`src/rtl/io_seq_pkg.sv`:
```
// Shared definitions for the blocking-instruction sequencer.
//   OP_INPUT / OP_OUTPUT / OP_HALT : opcodes that stall the CPU for the operator
//   seq_state_t                    : FSM state encoding (fixed, visible on state_dbg)
//   is_blocking()                  : true for any of the three blocking opcodes
package io_seq_pkg;

  localparam logic [5:0] OP_INPUT  = 6'b000111;
  localparam logic [5:0] OP_OUTPUT = 6'b111000;
  localparam logic [5:0] OP_HALT   = 6'b111110;

  typedef enum logic [2:0] {
    ST_IDLE      = 3'd0,
    ST_WAIT_IN   = 3'd1,
    ST_WAIT_OUT  = 3'd2,
    ST_WAIT_HALT = 3'd3,
    ST_RESUME_IN = 3'd4,
    ST_RESUME    = 3'd5
  } seq_state_t;

  function automatic logic is_blocking(input logic [5:0] op);
    return (op == OP_INPUT) || (op == OP_OUTPUT) || (op == OP_HALT);
  endfunction

endpackage

```
`src/rtl/io_halt_sequencer_debouncer.sv`:
```
// enter_debouncer: conditions the raw, bouncy enter push-button.
//   clock, reset : system clock, asynchronous active-high reset
//   enter        : raw asynchronous button input
//   press        : registered one-cycle pulse per debounced rising edge
module enter_debouncer #(
  parameter int DEBOUNCE_CYCLES = 16
) (
  input  logic clock,
  input  logic reset,
  input  logic enter,
  output logic press
);

  localparam int CNT_W = (DEBOUNCE_CYCLES > 2) ? $clog2(DEBOUNCE_CYCLES) : 1;
  localparam logic [CNT_W-1:0] CNT_LAST = CNT_W'(DEBOUNCE_CYCLES - 1);

  logic             sync1;
  logic             enter_s;
  logic             enter_db;
  logic             enter_db_d;
  logic [CNT_W-1:0] cnt;

  always_ff @(posedge clock or posedge reset) begin
    if (reset) begin
      sync1      <= 1'b0;
      enter_s    <= 1'b0;
      enter_db   <= 1'b0;
      enter_db_d <= 1'b0;
      cnt        <= '0;
      press      <= 1'b0;
    end else begin
      sync1      <= enter;
      enter_s    <= sync1;
      enter_db_d <= enter_db;
      // Rising edge of the debounced level only, so a held button yields one press.
      press      <= enter_db & ~enter_db_d;
      // Counter measures how long the synchronised input has disagreed with
      // the debounced level; any agreement restarts the measurement.
      if (enter_s != enter_db) begin
        if (cnt == CNT_LAST) begin
          enter_db <= ~enter_db;
          cnt      <= '0;
        end else begin
          cnt <= cnt + CNT_W'(1);
        end
      end else begin
        cnt <= '0;
      end
    end
  end

endmodule

```
`src/rtl/io_halt_sequencer.sv`:
```
// io_halt_sequencer: stalls the CPU on INPUT/OUTPUT/HALT until the operator
// presses enter, captures the switch bank, and latches the display value.
//   clock, reset     : system clock, asynchronous active-high reset
//   opcode           : opcode of the instruction in execute
//   instr_valid      : opcode is a real instruction this cycle
//   enter            : raw push-button
//   switches         : raw switch bank (captured on INPUT)
//   out_data         : value to display on OUTPUT
//   pc_stall         : hold PC, suppress writes
//   wb_enable        : one-cycle write of input_data to the destination register
//   input_data       : captured switches, zero-extended
//   display_data     : latched OUTPUT value
//   display_valid    : display_data written since reset
//   halted           : in HALT wait
//   state_dbg        : FSM state encoding
//
// state        | meaning
// -------------+---------------------------------------------------
// IDLE         | no blocking instruction pending; press is ignored
// WAIT_IN      | INPUT accepted, waiting for press to sample switches
// WAIT_OUT     | OUTPUT latched, waiting for operator acknowledge
// WAIT_HALT    | HALT, waiting for press to continue
// RESUME_IN    | release stall and write captured switches back
// RESUME       | release stall after OUTPUT/HALT
module io_halt_sequencer
  import io_seq_pkg::*;
#(
  parameter int DATA_W          = 32,
  parameter int SW_W            = 16,
  parameter int DEBOUNCE_CYCLES = 16
) (
  input  logic              clock,
  input  logic              reset,
  input  logic [5:0]        opcode,
  input  logic              instr_valid,
  input  logic              enter,
  input  logic [SW_W-1:0]   switches,
  input  logic [DATA_W-1:0] out_data,
  output logic              pc_stall,
  output logic              wb_enable,
  output logic [DATA_W-1:0] input_data,
  output logic [DATA_W-1:0] display_data,
  output logic              display_valid,
  output logic              halted,
  output logic [2:0]        state_dbg
);

  seq_state_t state, state_nxt;
  logic       press;
  logic       capture_in;
  logic       latch_out;

  enter_debouncer #(
    .DEBOUNCE_CYCLES(DEBOUNCE_CYCLES)
  ) u_debouncer (
    .clock (clock),
    .reset (reset),
    .enter (enter),
    .press (press)
  );

  always_ff @(posedge clock or posedge reset) begin
    if (reset) state <= ST_IDLE;
    else       state <= state_nxt;
  end

  always_comb begin
    state_nxt  = state;
    capture_in = 1'b0;
    latch_out  = 1'b0;
    pc_stall   = 1'b0;
    wb_enable  = 1'b0;
    halted     = 1'b0;
    unique case (state)
      ST_IDLE: begin
        // A press arriving in the accept cycle is dropped: the wait states
        // only react to presses that happen after they are entered.
        if (instr_valid) begin
          pc_stall = is_blocking(opcode);
          if (opcode == OP_INPUT) begin
            state_nxt = ST_WAIT_IN;
          end else if (opcode == OP_OUTPUT) begin
            latch_out = 1'b1;
            state_nxt = ST_WAIT_OUT;
          end else if (opcode == OP_HALT) begin
            state_nxt = ST_WAIT_HALT;
          end
        end
      end
      ST_WAIT_IN: begin
        pc_stall = 1'b1;
        if (press) begin
          capture_in = 1'b1;
          state_nxt  = ST_RESUME_IN;
        end
      end
      ST_WAIT_OUT: begin
        pc_stall = 1'b1;
        if (press) state_nxt = ST_RESUME;
      end
      ST_WAIT_HALT: begin
        pc_stall = 1'b1;
        halted   = 1'b1;
        if (press) state_nxt = ST_RESUME;
      end
      ST_RESUME_IN: begin
        wb_enable = 1'b1;
        state_nxt = ST_IDLE;
      end
      ST_RESUME: begin
        state_nxt = ST_IDLE;
      end
      default: begin
        state_nxt = ST_IDLE;
      end
    endcase
    // Keep the stall low while reset is held even if a blocking opcode is
    // presented, so every output reads zero during reset.
    if (reset) pc_stall = 1'b0;
  end

  always_ff @(posedge clock or posedge reset) begin
    if (reset) begin
      input_data    <= '0;
      display_data  <= '0;
      display_valid <= 1'b0;
    end else begin
      if (capture_in) input_data <= DATA_W'(switches);
      if (latch_out) begin
        display_data  <= out_data;
        display_valid <= 1'b1;
      end
    end
  end

  assign state_dbg = state;

endmodule

```
`config.mk`:
```
export PLATFORM = asap7
export DESIGN_NAME = io_halt_sequencer
export DESIGN_NICKNAME = d
export VERILOG_FILES = /design/src/rtl/io_seq_pkg.sv /design/src/rtl/io_halt_sequencer_debouncer.sv /design/src/rtl/io_halt_sequencer.sv
export SDC_FILE = /design/constraint.sdc
export NUM_CORES = 1
export LEC_CHECK = 0
export BUFFER_PORTS_ARGS = -buffer_cell BUFx2_ASAP7_75t_R
export CAP_MARGIN = 40
export CORE_UTILIZATION = 45
export CORNER = BC
export CTS_CLUSTER_SIZE = 40
export DETAILED_ROUTE_END_ITERATION = 8
export HOLD_SLACK_MARGIN = 8.0
export PLACE_DENSITY = 0.78
export SYNTH_ARGS = -nofsm -noshare
export SYNTH_HDL_FRONTEND = slang
export SYNTH_SLANG_ARGS = --single-unit
```
`constraint.sdc`:
```
# times in ps, capacitances in fF
create_clock -name clock -period 240 [get_ports clock]
set_input_delay 24 -clock clock [delete_from_list [all_inputs] [get_ports clock]]
set_output_delay 24 -clock clock [all_outputs]
set_load 1 [all_outputs]
```
==> results.ini, run 1 <==
[drt]
routed_wl_um = 948
viasPerCell = 5.48
drtIter0Drc = 76
num_vias = 3489
drt_pre_antenna_iters = 4
drc_errors = 0
postRouteAntennaNets = 0
routed_length_per_instance_um = 1.49

[sta]
period_needed_ps = 199
finalSetupViolCount = 0
f_max_mhz = 5040
setup_total_negative_slack_ps = 0
hold_viol_final = 0
rsz0062_at_grt = false
relSlewSlack_pct = 70.1
worst_clock_skew_ps = 3.30
max_slew.worst_pin.slew_ps = 95.6
post-route-period-util_pct = 82.7
final_max_slew_viol_count = 0
final.setup.worst_slack_ps = 41.5

[critical_path]
r2r-end = input_data[12]
worstSetupPathType = reg2out
worstSetupStartpointType = register
cp.arrival_ps = 175
worst_setup_path_endpoint = pc_stall
worst_ep_required_time_ps = 216
worst_r2r_path_depth = 5
startpoint = state_dbg[0]
reg2reg_from = state_dbg[2]
ff2ff_setup_slack_ps = 43
cp-end-kind = output pin
worst-path-max-fanout = 6

[clock_tree]
clk_pin_slew_worst_paths_ps = 22
count_of_buffers_added_by_post_cts_timing_repair_for_setup = 0
root_buffer = BUFx2
htree_levels = 3
clk-insertion-delay-late_ps = 44
cts-hold-fix-buffers = 101
clockBufferDepth = 2
tritoncts_clock_tree = built
cts-buffers-inserted = 9
clock_sinks = 61
cts-resized-gates = 0

[finish]
areaGrowthSynthToFinish_pct = 50.0
finalInstanceArea_sq_um = 62.4
nFillCells = 449
num_antenna_cells = 0
finish.cell_count_without_fillers = 637
final_nets = 620
layout_cell_share_with_drive_strength_beyond_1_pct = 53.4

[placed_design]
port-buffer-count = 112
gp_congestion = 0.538
placed_cells_incl_taps = 520
dpl_worst_slack_ps = 50.1
detailed_place_hpwl_um = 654
placed_cell_area_sq_um = 53.5

[die]
fp.coreArea_sq_um = 90.3
design.die.area_sq_um = 135
die_w_um = 11.6
pin_count = 129
initial_core_util_pct = 46.1
fp.dieH_um = 11.6
fp-row-count = 35

[grt]
grt.overflow.total = 0
grt_max_degree = 34
gr_usage_total_pct = 8.79
number_of_global_route_vias_before_repair = 3507
grt_pass1_wl_um = 1550

[logic_synthesis]
flip_flop_and_latch_count_after_synthesis = 61
sequential_fraction_of_the_synthesis_area_pct = 55.6
synth_area_leaders = DFFASRHQNx1 56%, OA21x2 13%, AO21x1 7.1%, INVx1 6.1%, NAND2x1 4.2%
synth_area_per_cell_sq_um = 0.146
synth.largest_area_cell = DFFASRHQNx1
syn-cell-area_sq_um = 41.6
synth_cells = 286
synth_cell_type_count = 28
synth_largest_type_area_fraction_pct = 55.6
warnings_synthesis = 1

[pwr]
total_power_uw = 1000
power_leakage_uw = 0.0300
power_density_nw_per_um2 = 16000
ir_worst_vdd_mv = 5.88

[run]
max_cap_violations = 0

[status]
run_status = finished, final reports clean

[hold_path]
class_of_the_worst_hold_path = in2reg

==> per-stage QoR <==
stage	hold slack (ps)	utilization [%]
floorplan	14.0	-
global placement	25.1	58.8
detailed placement	25.1	59.2
CTS	10.4	69.1
global route	10.1	69.1
finish	12.1	69.1
==> placed cells by master (no fill, tap or decap), types with 2 or more instances in the layout <==
cell	instances
AND2x2	5
AND3x1	4
AND5x1	2
AO21x1	34
AO32x1	2
BUFx12	2
BUFx2	224
BUFx3	5
DFFASRHQNx1	61
INVx1	57
INVx2	2
NAND2x1	20
NOR2x1	3
OA21x2	51
TIEHIx1	61
TIELOx1	16
XOR2x2	2
==> routing by layer <==
metal	up-vias	wire, um	GRT usage, %
M7	-	0	0
M6	0	0	0
M5	0	64	4.13
M4	81	92	2.96
M3	234	476	18.3
M2	1817	315	17.8
M1	1357	-	-
==> power breakdown <==
part / switching, uW / leakage (uW) / internal (uW)
Sequential: 27.2 / 0.00639 / 337
Clock: 137 / 0.00120 / 139
Combinational: 153 / 0.0224 / 207
==> cell type report <==
cell class	count	area (sq um)	share of cell area, %
clock buffer	14	1.44	2.31
clock inverter	2	0.160	0.257
inverter	60	2.71	4.34
multi-input combinational	133	13.2	21.1
sequential	61	23.1	37.0
tap	70	2.04	3.27
tie	77	3.37	5.39
timing repair buffer	220	16.4	26.3
==> registers in the layout, indices dropped and copies added, names as in the netlist <==
register / flops
u_debouncer.press: 1
u_debouncer.enter_db: 1
input_data: 16
u_debouncer.sync1: 1
display_valid: 1
display_data: 32
state_dbg: 3
u_debouncer.cnt: 4
u_debouncer.enter_db_d: 1
u_debouncer.enter_s: 1
==> kinds of logic after synthesis <==
family                    count (synthesis)  synth area share, %
buffers and inverters                    90                 12.6
DFF                                      61                 55.6
and+or+nand+nor                          41                 9.67
other                                     2                0.210
xor gates and xnor gates                  3                 1.16
AOI/OAI and AO/OA                        89                 20.8
==> cell usage after synthesis <==
cell,instances
INVx2,1
AND2x2,5
INVx5,1
AO21x1,34
NAND2x2,1
OA211x2,1
BUFx3,11
AND5x2,1
OAI21x1,1
AO32x1,2
TIEHIx1,1
OR2x2,1
AND5x1,2
INVx1,58
XOR2x2,2
DFFASRHQNx1,61
AND4x1,1
NOR2x1,3
XNOR2x2,1
OA21x2,51
NAND2x1,20
NOR3x1,1
OR4x2,1
TIELOx1,1
AND3x1,4
BUFx2,16
BUFx6f,3
OR3x1,1
==> critical path: stages, from the launching register on <==
cell	delay, ps
DFFASRHQNx1	60
NAND2x1	29
OA211x2	26
BUFx2	14
==> worst min-delay path by stage <==
stage / from / end / slack (ps) / depth (start not counted)
global placement: enter / u_debouncer.sync1 / 25 / 1
CTS: enter / u_debouncer.sync1 / 10 / 4
detailed placement: enter / u_debouncer.sync1 / 25 / 1
floorplan: enter / u_debouncer.sync1 / 14 / 0
finish: enter / u_debouncer.sync1 / 12 / 4
global route: enter / u_debouncer.sync1 / 10 / 4
Note: power is estimated with default switching activity, not from simulation.
==> run 2, diff against run 1 <==
--- a/config.mk
+++ b/config.mk
@@ -7,12 +7,12 @@
 export LEC_CHECK = 0
 export BUFFER_PORTS_ARGS = -buffer_cell BUFx2_ASAP7_75t_R
 export CAP_MARGIN = 40
-export CORE_UTILIZATION = 45
+export CORE_UTILIZATION = 48
 export CORNER = BC
 export CTS_CLUSTER_SIZE = 40
 export DETAILED_ROUTE_END_ITERATION = 8
 export HOLD_SLACK_MARGIN = 8.0
-export PLACE_DENSITY = 0.78
+export PLACE_DENSITY = 0.79
 export SYNTH_ARGS = -nofsm -noshare
 export SYNTH_HDL_FRONTEND = slang
 export SYNTH_SLANG_ARGS = --single-unit
==> constraint.sdc (replaced) <==
# times in ps, capacitances in fF
create_clock -name clock -period 205 [get_ports clock]
set_input_delay 20.5 -clock clock [delete_from_list [all_inputs] [get_ports clock]]
set_output_delay 20.5 -clock clock [all_outputs]
set_load 1 [all_outputs]
==> run 2 against run 1 <==
  * Final cell count grew 0.31%
  * Count of clock-buffer cells in the layout did not move
  * Sequential share of layout area is 0.21 points lower
  * Largest cell class unchanged
  * Critical path type unchanged
  * Highest routed layer unchanged
  * Combinational power increased by 18%
==> results.ini, run 2 (synthesis results as in run 1) <==
[status]
run_status = finished, final reports clean

[critical_path]
cp-end-kind = output pin
crit_buf_inv = 1  ; unchanged
critical_path.slowest_cell = DFFASRHQNx1
worstSetupPathType = reg2out
worst_r2r_path_depth = 3  ; -2
worst_ep_required_time_ps = 185  ; -32 ps
cp_slowest_stage_delay_ps = 60  ; about the same
timing.critical_path.max_delay_family = flip-flops
cp.arrival_ps = 172  ; -2 ps
worstSetupStartpointType = register
ff2ff_setup_slack_ps = 22  ; -21 ps
reg2reg_from = state_dbg[2]
r2r-end = display_data[27]
worst-path-max-fanout = 6  ; unchanged
path_cells = NAND2x1 > OA211x2 > BUFx2

[die]
initial_core_util_pct = 49.1  ; +3.0 points
pin_count = 129  ; unchanged
die_w_um = 11.3  ; -2.6%
fp.dieH_um = 11.3  ; -2.6%
fp-row-count = 34  ; -2.9%
design.die.area_sq_um = 128  ; -5.2%
fp.coreArea_sq_um = 84.8  ; -6.2%

[drt]
routed_wl_um = 1030  ; +8.6%
viasPerCell = 5.61  ; +2.5%
drtIter0Drc = 130  ; +71%
routed_length_per_instance_um = 1.61  ; +8.3%
postRouteAntennaNets = 0  ; unchanged
num_vias = 3587  ; +2.8%
drt_pre_antenna_iters = 4  ; unchanged
drc_errors = 0  ; unchanged

[clock_tree]
clk-insertion-delay-late_ps = 46  ; +2 ps
clock_sinks = 61  ; unchanged
cts-buffers-inserted = 9  ; unchanged
htree_levels = 3  ; unchanged
clk_pin_slew_worst_paths_ps = 27  ; +5 ps
tritoncts_clock_tree = built
clockBufferDepth = 2  ; unchanged
count_of_buffers_added_by_post_cts_timing_repair_for_setup = 0  ; unchanged
root_buffer = BUFx2
cts-resized-gates = 0  ; unchanged
cts-hold-fix-buffers = 102  ; +0.99%

[grt]
groute.layer.m2.usage_pct = 19.7  ; +1.9 points
grt.overflow.total = 0  ; unchanged
grt_pass1_wl_um = 1630  ; +5.6%
grt.m4_usage_pct = 3.82  ; +0.87 points
number_of_global_route_vias_before_repair = 3689  ; +5.2%
gr_usage_total_pct = 10.0  ; +1.2 points
grt_max_degree = 33  ; -2.9%
grtUsagem3_pct = 21.1  ; +2.8 points
most_crowded_layer_after_global_routing = M3

[placed_design]
detailed_place_hpwl_um = 664  ; +1.4%
port-buffer-count = 112  ; unchanged
placed_cell_area_sq_um = 53.6  ; +0.22%
gp_congestion = 0.509  ; -5.4%

[finish]
nFillCells = 383  ; -15%
layout_cell_share_with_drive_strength_beyond_1_pct = 53.8  ; +0.33 points
final_common_cell = BUFx2
reg.largest.list = display_data (32), input_data (16), u_debouncer.cnt (4)
num_antenna_cells = 0  ; unchanged
finalInstanceArea_sq_um = 62.8  ; +0.56%
areaGrowthSynthToFinish_pct = 50.8
multi_input_area_sq_um = 13.2  ; unchanged
post-route-util_pct = 74.1  ; +4.9 points
layout_common_cells = 225 x BUFx2, 61 x DFFASRHQNx1, 61 x TIEHIx1, 57 x INVx1, 51 x OA21x2
final_nets = 624  ; +0.65%
largest_register_ffs = 32  ; unchanged
ff_latch_area_sq_um = 23.1  ; unchanged
registers.top_by_ff_count = display_data

[sta]
hold_viol_final = 0  ; unchanged
relSlewSlack_pct = 71.3  ; +1.1 points
post-route-period-util_pct = 94.0
f_max_mhz = 5190
final_max_slew_viol_count = 0  ; unchanged
period_needed_ps = 193
rsz0062_at_grt = false
finalSetupViolCount = 0  ; unchanged
max_slew.worst_pin.slew_ps = 92.0  ; -3.67 ps
worst_clock_skew_ps = 4.92  ; +1.62 ps
setup_total_negative_slack_ps = 0  ; unchanged

[hold_path]
class_of_the_worst_hold_path = in2reg
worst_hold_path.endpoint = input_data[12]
hold_depth = 4  ; unchanged
launch_point_of_the_worst_hold_path = switches[12]

[pwr]
ir_worst_vdd_mv = 5.38  ; -8.5%
total_power_uw = 1200  ; +20%
power_density_nw_per_um2 = 19000  ; +19%
power_leakage_uw = 0.0304  ; +1.5%

[run]
max_cap_violations = 0  ; unchanged

-- run 2: cell count changes in the layout (fill, tap and decap cells not counted), sizes merged --
cell  delta
BUF      +4
-- run 2: area by class of cell --
class | count | share of cell area (%)
clock buffer | 14 | 2.46
clock inverter | 2 | 0.232
inverter | 60 | 4.32
multi-input combinational | 133 | 20.9
sequential | 61 | 36.8
tap | 68 | 3.16
tie | 77 | 5.36
timing repair buffer | 224 | 26.7
-- run 2: how the worst max path moves through the flow --
stage / from / end / slack (ps) / depth (start not counted)
final: state_dbg[0] / pc_stall / 12 / 3
after global routing: state_dbg[0] / pc_stall / 5 / 3
after CTS: state_dbg[0] / pc_stall / 12 / 3
after floorplan: state_dbg[1] / input_data[0] / 44 / 5
after detailed placement: state_dbg[2] / display_data[12] / 31 / 4
after global placement: state_dbg[1] / input_data[11] / 33 / 5
-- run 2: stage by stage --
stage,setup slack (ps),cells,hold WS [ps]
3_5_place_dp,31.0,520,21.7
5_1_grt,5.12,639,7.13
3_3_place_gp,32.8,519,21.6
4_1_cts,11.8,638,9.64
6_report,12.4,639,9.63
2_1_floorplan,44.1,361,10.5
-- run 2: worst register-to-register path: stages (launching register included) --
cell and delay, ps:
DFFASRHQNx1 64, AND4x1 27, NAND2x2 43, OA21x2 35
-- run 2: routing by layer --
| layer | part of all wire [%] | wire [um] |
|---|---|---|
| M2 | 30 | 313 |
| M3 | 51 | 528 |
| M4 | 12 | 120 |
| M5 | 6.6 | 68 |
| M6 | 0 | 0 |
| M7 | 0 | 0 |
-- run 2: where the power goes --
part / internal [uW] / switching [uW]
clock network: 178 / 166
logic: 242 / 181
registers: 394 / 32.6
==> run 3, diff against run 2 <==
--- a/config.mk
+++ b/config.mk
@@ -5,14 +5,15 @@
 export SDC_FILE = /design/constraint.sdc
 export NUM_CORES = 1
 export LEC_CHECK = 0
-export BUFFER_PORTS_ARGS = -buffer_cell BUFx2_ASAP7_75t_R
 export CAP_MARGIN = 40
 export CORE_UTILIZATION = 48
 export CORNER = BC
+export CTS_BUF_LIST = BUFx8_ASAP7_75t_R
 export CTS_CLUSTER_SIZE = 40
 export DETAILED_ROUTE_END_ITERATION = 8
+export DONT_BUFFER_PORTS = 1
 export HOLD_SLACK_MARGIN = 8.0
-export PLACE_DENSITY = 0.79
+export PLACE_DENSITY = 0.65
 export SYNTH_ARGS = -nofsm -noshare
 export SYNTH_HDL_FRONTEND = slang
 export SYNTH_SLANG_ARGS = --single-unit
==> run 3 against run 2 <==
  * Worst hold slack lost 1.1 ps
  * First-iteration DRC count down 43%
  * Via count fell by 8.8%
  * Highest routed layer unchanged
==> results.ini, run 3 (synthesis results as in run 1) <==
[status]
run_status = finished, final reports clean

[grt]
grt.overflow.total = 0  ; unchanged
grt_pass1_wl_um = 1410  ; -14%
gr_usage_total_pct = 8.72  ; -1.3 points
grt_max_degree = 41  ; +24%
number_of_global_route_vias_before_repair = 3120  ; -15%

[clock_tree]
cts-resized-gates = 0  ; unchanged
clk-insertion-delay-late_ps = 39  ; -7 ps
clock_sinks = 61  ; unchanged
tritoncts_clock_tree = built
clockBufferDepth = 2  ; unchanged
clk_pin_slew_worst_paths_ps = 11  ; -16 ps
count_of_buffers_added_by_post_cts_timing_repair_for_setup = 0  ; unchanged
root_buffer = BUFx8
cts-buffers-inserted = 9  ; unchanged
htree_levels = 3  ; unchanged

[critical_path]
cp-end-kind = register
path_cells = BUFx3 > AND4x1 > NAND2x2 > OA21x2 > BUFx2
cp_slowest_stage_delay_ps = 39  ; -21 ps
timing.critical_path.max_delay_family = simple AND/OR/NAND/NOR gates
worstSetupStartpointType = register
cp.arrival_ps = 218  ; +46 ps
worstSetupPathType = reg2reg
critical_path.slowest_cell = DFFASRHQNx1
crit_buf_inv = 2  ; +1
worst-path-max-fanout = 32  ; +26
worst_ep_required_time_ps = 230  ; +45 ps

[finish]
reg.largest.list = display_data (32), input_data (16), u_debouncer.cnt (4)
nFillCells = 427  ; +11%
registers.top_by_ff_count = display_data
layout_cell_share_with_drive_strength_beyond_1_pct = 47.4  ; -6.3 points
largest_register_ffs = 32  ; unchanged
layout_common_cells = 150 x BUFx2, 61 x DFFASRHQNx1, 61 x TIEHIx1, 58 x INVx1, 51 x OA21x2
finish.cell_count_without_fillers = 572  ; -10%
areaGrowthSynthToFinish_pct = 40.2
final_nets = 557  ; -11%
num_antenna_cells = 0  ; unchanged
final_common_cell = BUFx2

[die]
die_w_um = 11.3  ; unchanged
fp.dieH_um = 11.3  ; unchanged
initial_core_util_pct = 49.1  ; unchanged
pin_count = 129  ; unchanged
design.die.area_sq_um = 128  ; unchanged
fp-row-count = 34  ; unchanged
fp.coreArea_sq_um = 84.8  ; unchanged

[drt]
routed_wl_um = 933  ; -9.4%
routed_length_per_instance_um = 1.63  ; +1.2%
postRouteAntennaNets = 0  ; unchanged
drt_pre_antenna_iters = 3  ; -1
drc_errors = 0  ; unchanged
drtIter0Drc = 74  ; -43%
num_vias = 3272  ; -8.8%
viasPerCell = 5.72  ; +1.9%

[hold_path]
class_of_the_worst_hold_path = in2reg

[sta]
worst_clock_skew_ps = 2.05  ; -2.86 ps
finalSetupViolCount = 0  ; unchanged
post-route-period-util_pct = 94.4  ; +0.42 points
max_slew.worst_pin.slew_ps = 104  ; +12.4 ps
period_needed_ps = 193  ; +0.865 ps
f_max_mhz = 5170  ; -0.45%
hold_viol_final = 0  ; unchanged
final_max_slew_viol_count = 0  ; unchanged
relSlewSlack_pct = 67.4  ; -3.9 points
setup_total_negative_slack_ps = 0  ; unchanged
rsz0062_at_grt = false

[pwr]
ir_worst_vdd_mv = 6.14  ; +14%
power_density_nw_per_um2 = 21600  ; +13%
power_leakage_uw = 0.0278  ; -8.5%

[run]
max_cap_violations = 0  ; unchanged

[placed_design]
port-buffer-count = 0  ; -100%
detailed_place_hpwl_um = 577  ; -13%
placed_cells_incl_taps = 406  ; -22%
gp_congestion = 0.529  ; +4.0%

[run 3: cell types whose count changed in the layout (fill, tap and decap cells not counted), sizes merged]
cell and change:
INV +2, BUF -69
[run 3: metrics by stage]
| step | setup slack [ps] | utilization [%] | power (uW) | instance area, sq um | hold WS [ps] |
|---|---|---|---|---|---|
| finish | 11.5 | 68.9 | 1260 | 58.4 | 8.53 |
| global route | 9.62 | 68.9 | 1300 | 58.4 | 7.48 |
| CTS | 17.5 | 64.6 | 1240 | 54.8 | -20.5 |
| detailed placement | 32.0 | 53.2 | 719 | 45.1 | 10.6 |
| global placement | 34.8 | 53.2 | 716 | 45.1 | 10.6 |
| floorplan | 44.1 | - | 697 | 44.9 | 10.5 |
[run 3: final cells by class]
| type | count | area [sq um] | share of cell area (%) |
|---|---|---|---|
| Sequential cell | 61 | 23.1 | 39.6 |
| Multi-Input combinational cell | 133 | 13.2 | 22.5 |
| Timing Repair Buffer | 157 | 11.7 | 20.0 |
| Tie cell | 77 | 3.37 | 5.77 |
| Inverter | 60 | 2.71 | 4.65 |
| Clock buffer | 12 | 2.10 | 3.60 |
| Tap cell | 68 | 1.98 | 3.40 |
| Clock inverter | 4 | 0.262 | 0.450 |
[run 3: what timing repair did]
action	CTS	global route
endpoints found under the hold margin	72	47
endpoints found under the setup margin	0	0
hold buffers	101	49
[run 3: power by group]
part           internal, uW  switching (uW)
sequential              398            26.7
combinational           215             176
clock                   271             172
total                   884             375
[run 3: routing by layer]
layer,GRT usage (%),vias to the layer above,wire length [um]
M4,4.30,82,116
M6,0,0,0
M1,-,1231,-
M2,18.2,1714,306
M5,4.56,0,71
M7,0,-,0
M3,16.4,245,439
[run 3: final timing paths]
kind	slack (ps)	cells after the start	from	endpoint
min in group asynchronous	9	3	reset	input_data[0]
max	12	5	state_dbg[2]	display_data[2]
min reg2reg	32	1	u_debouncer.sync1	u_debouncer.enter_s
min	9	3	out_data[9]	display_data[9]
max reg2reg	12	5	state_dbg[2]	display_data[2]
max in group asynchronous	165	3	reset	display_data[13]
[run 3: worst min-delay path, stage by stage]
cell and delay [ps]:
BUFx2 11, OA21x2 16, BUFx2 12
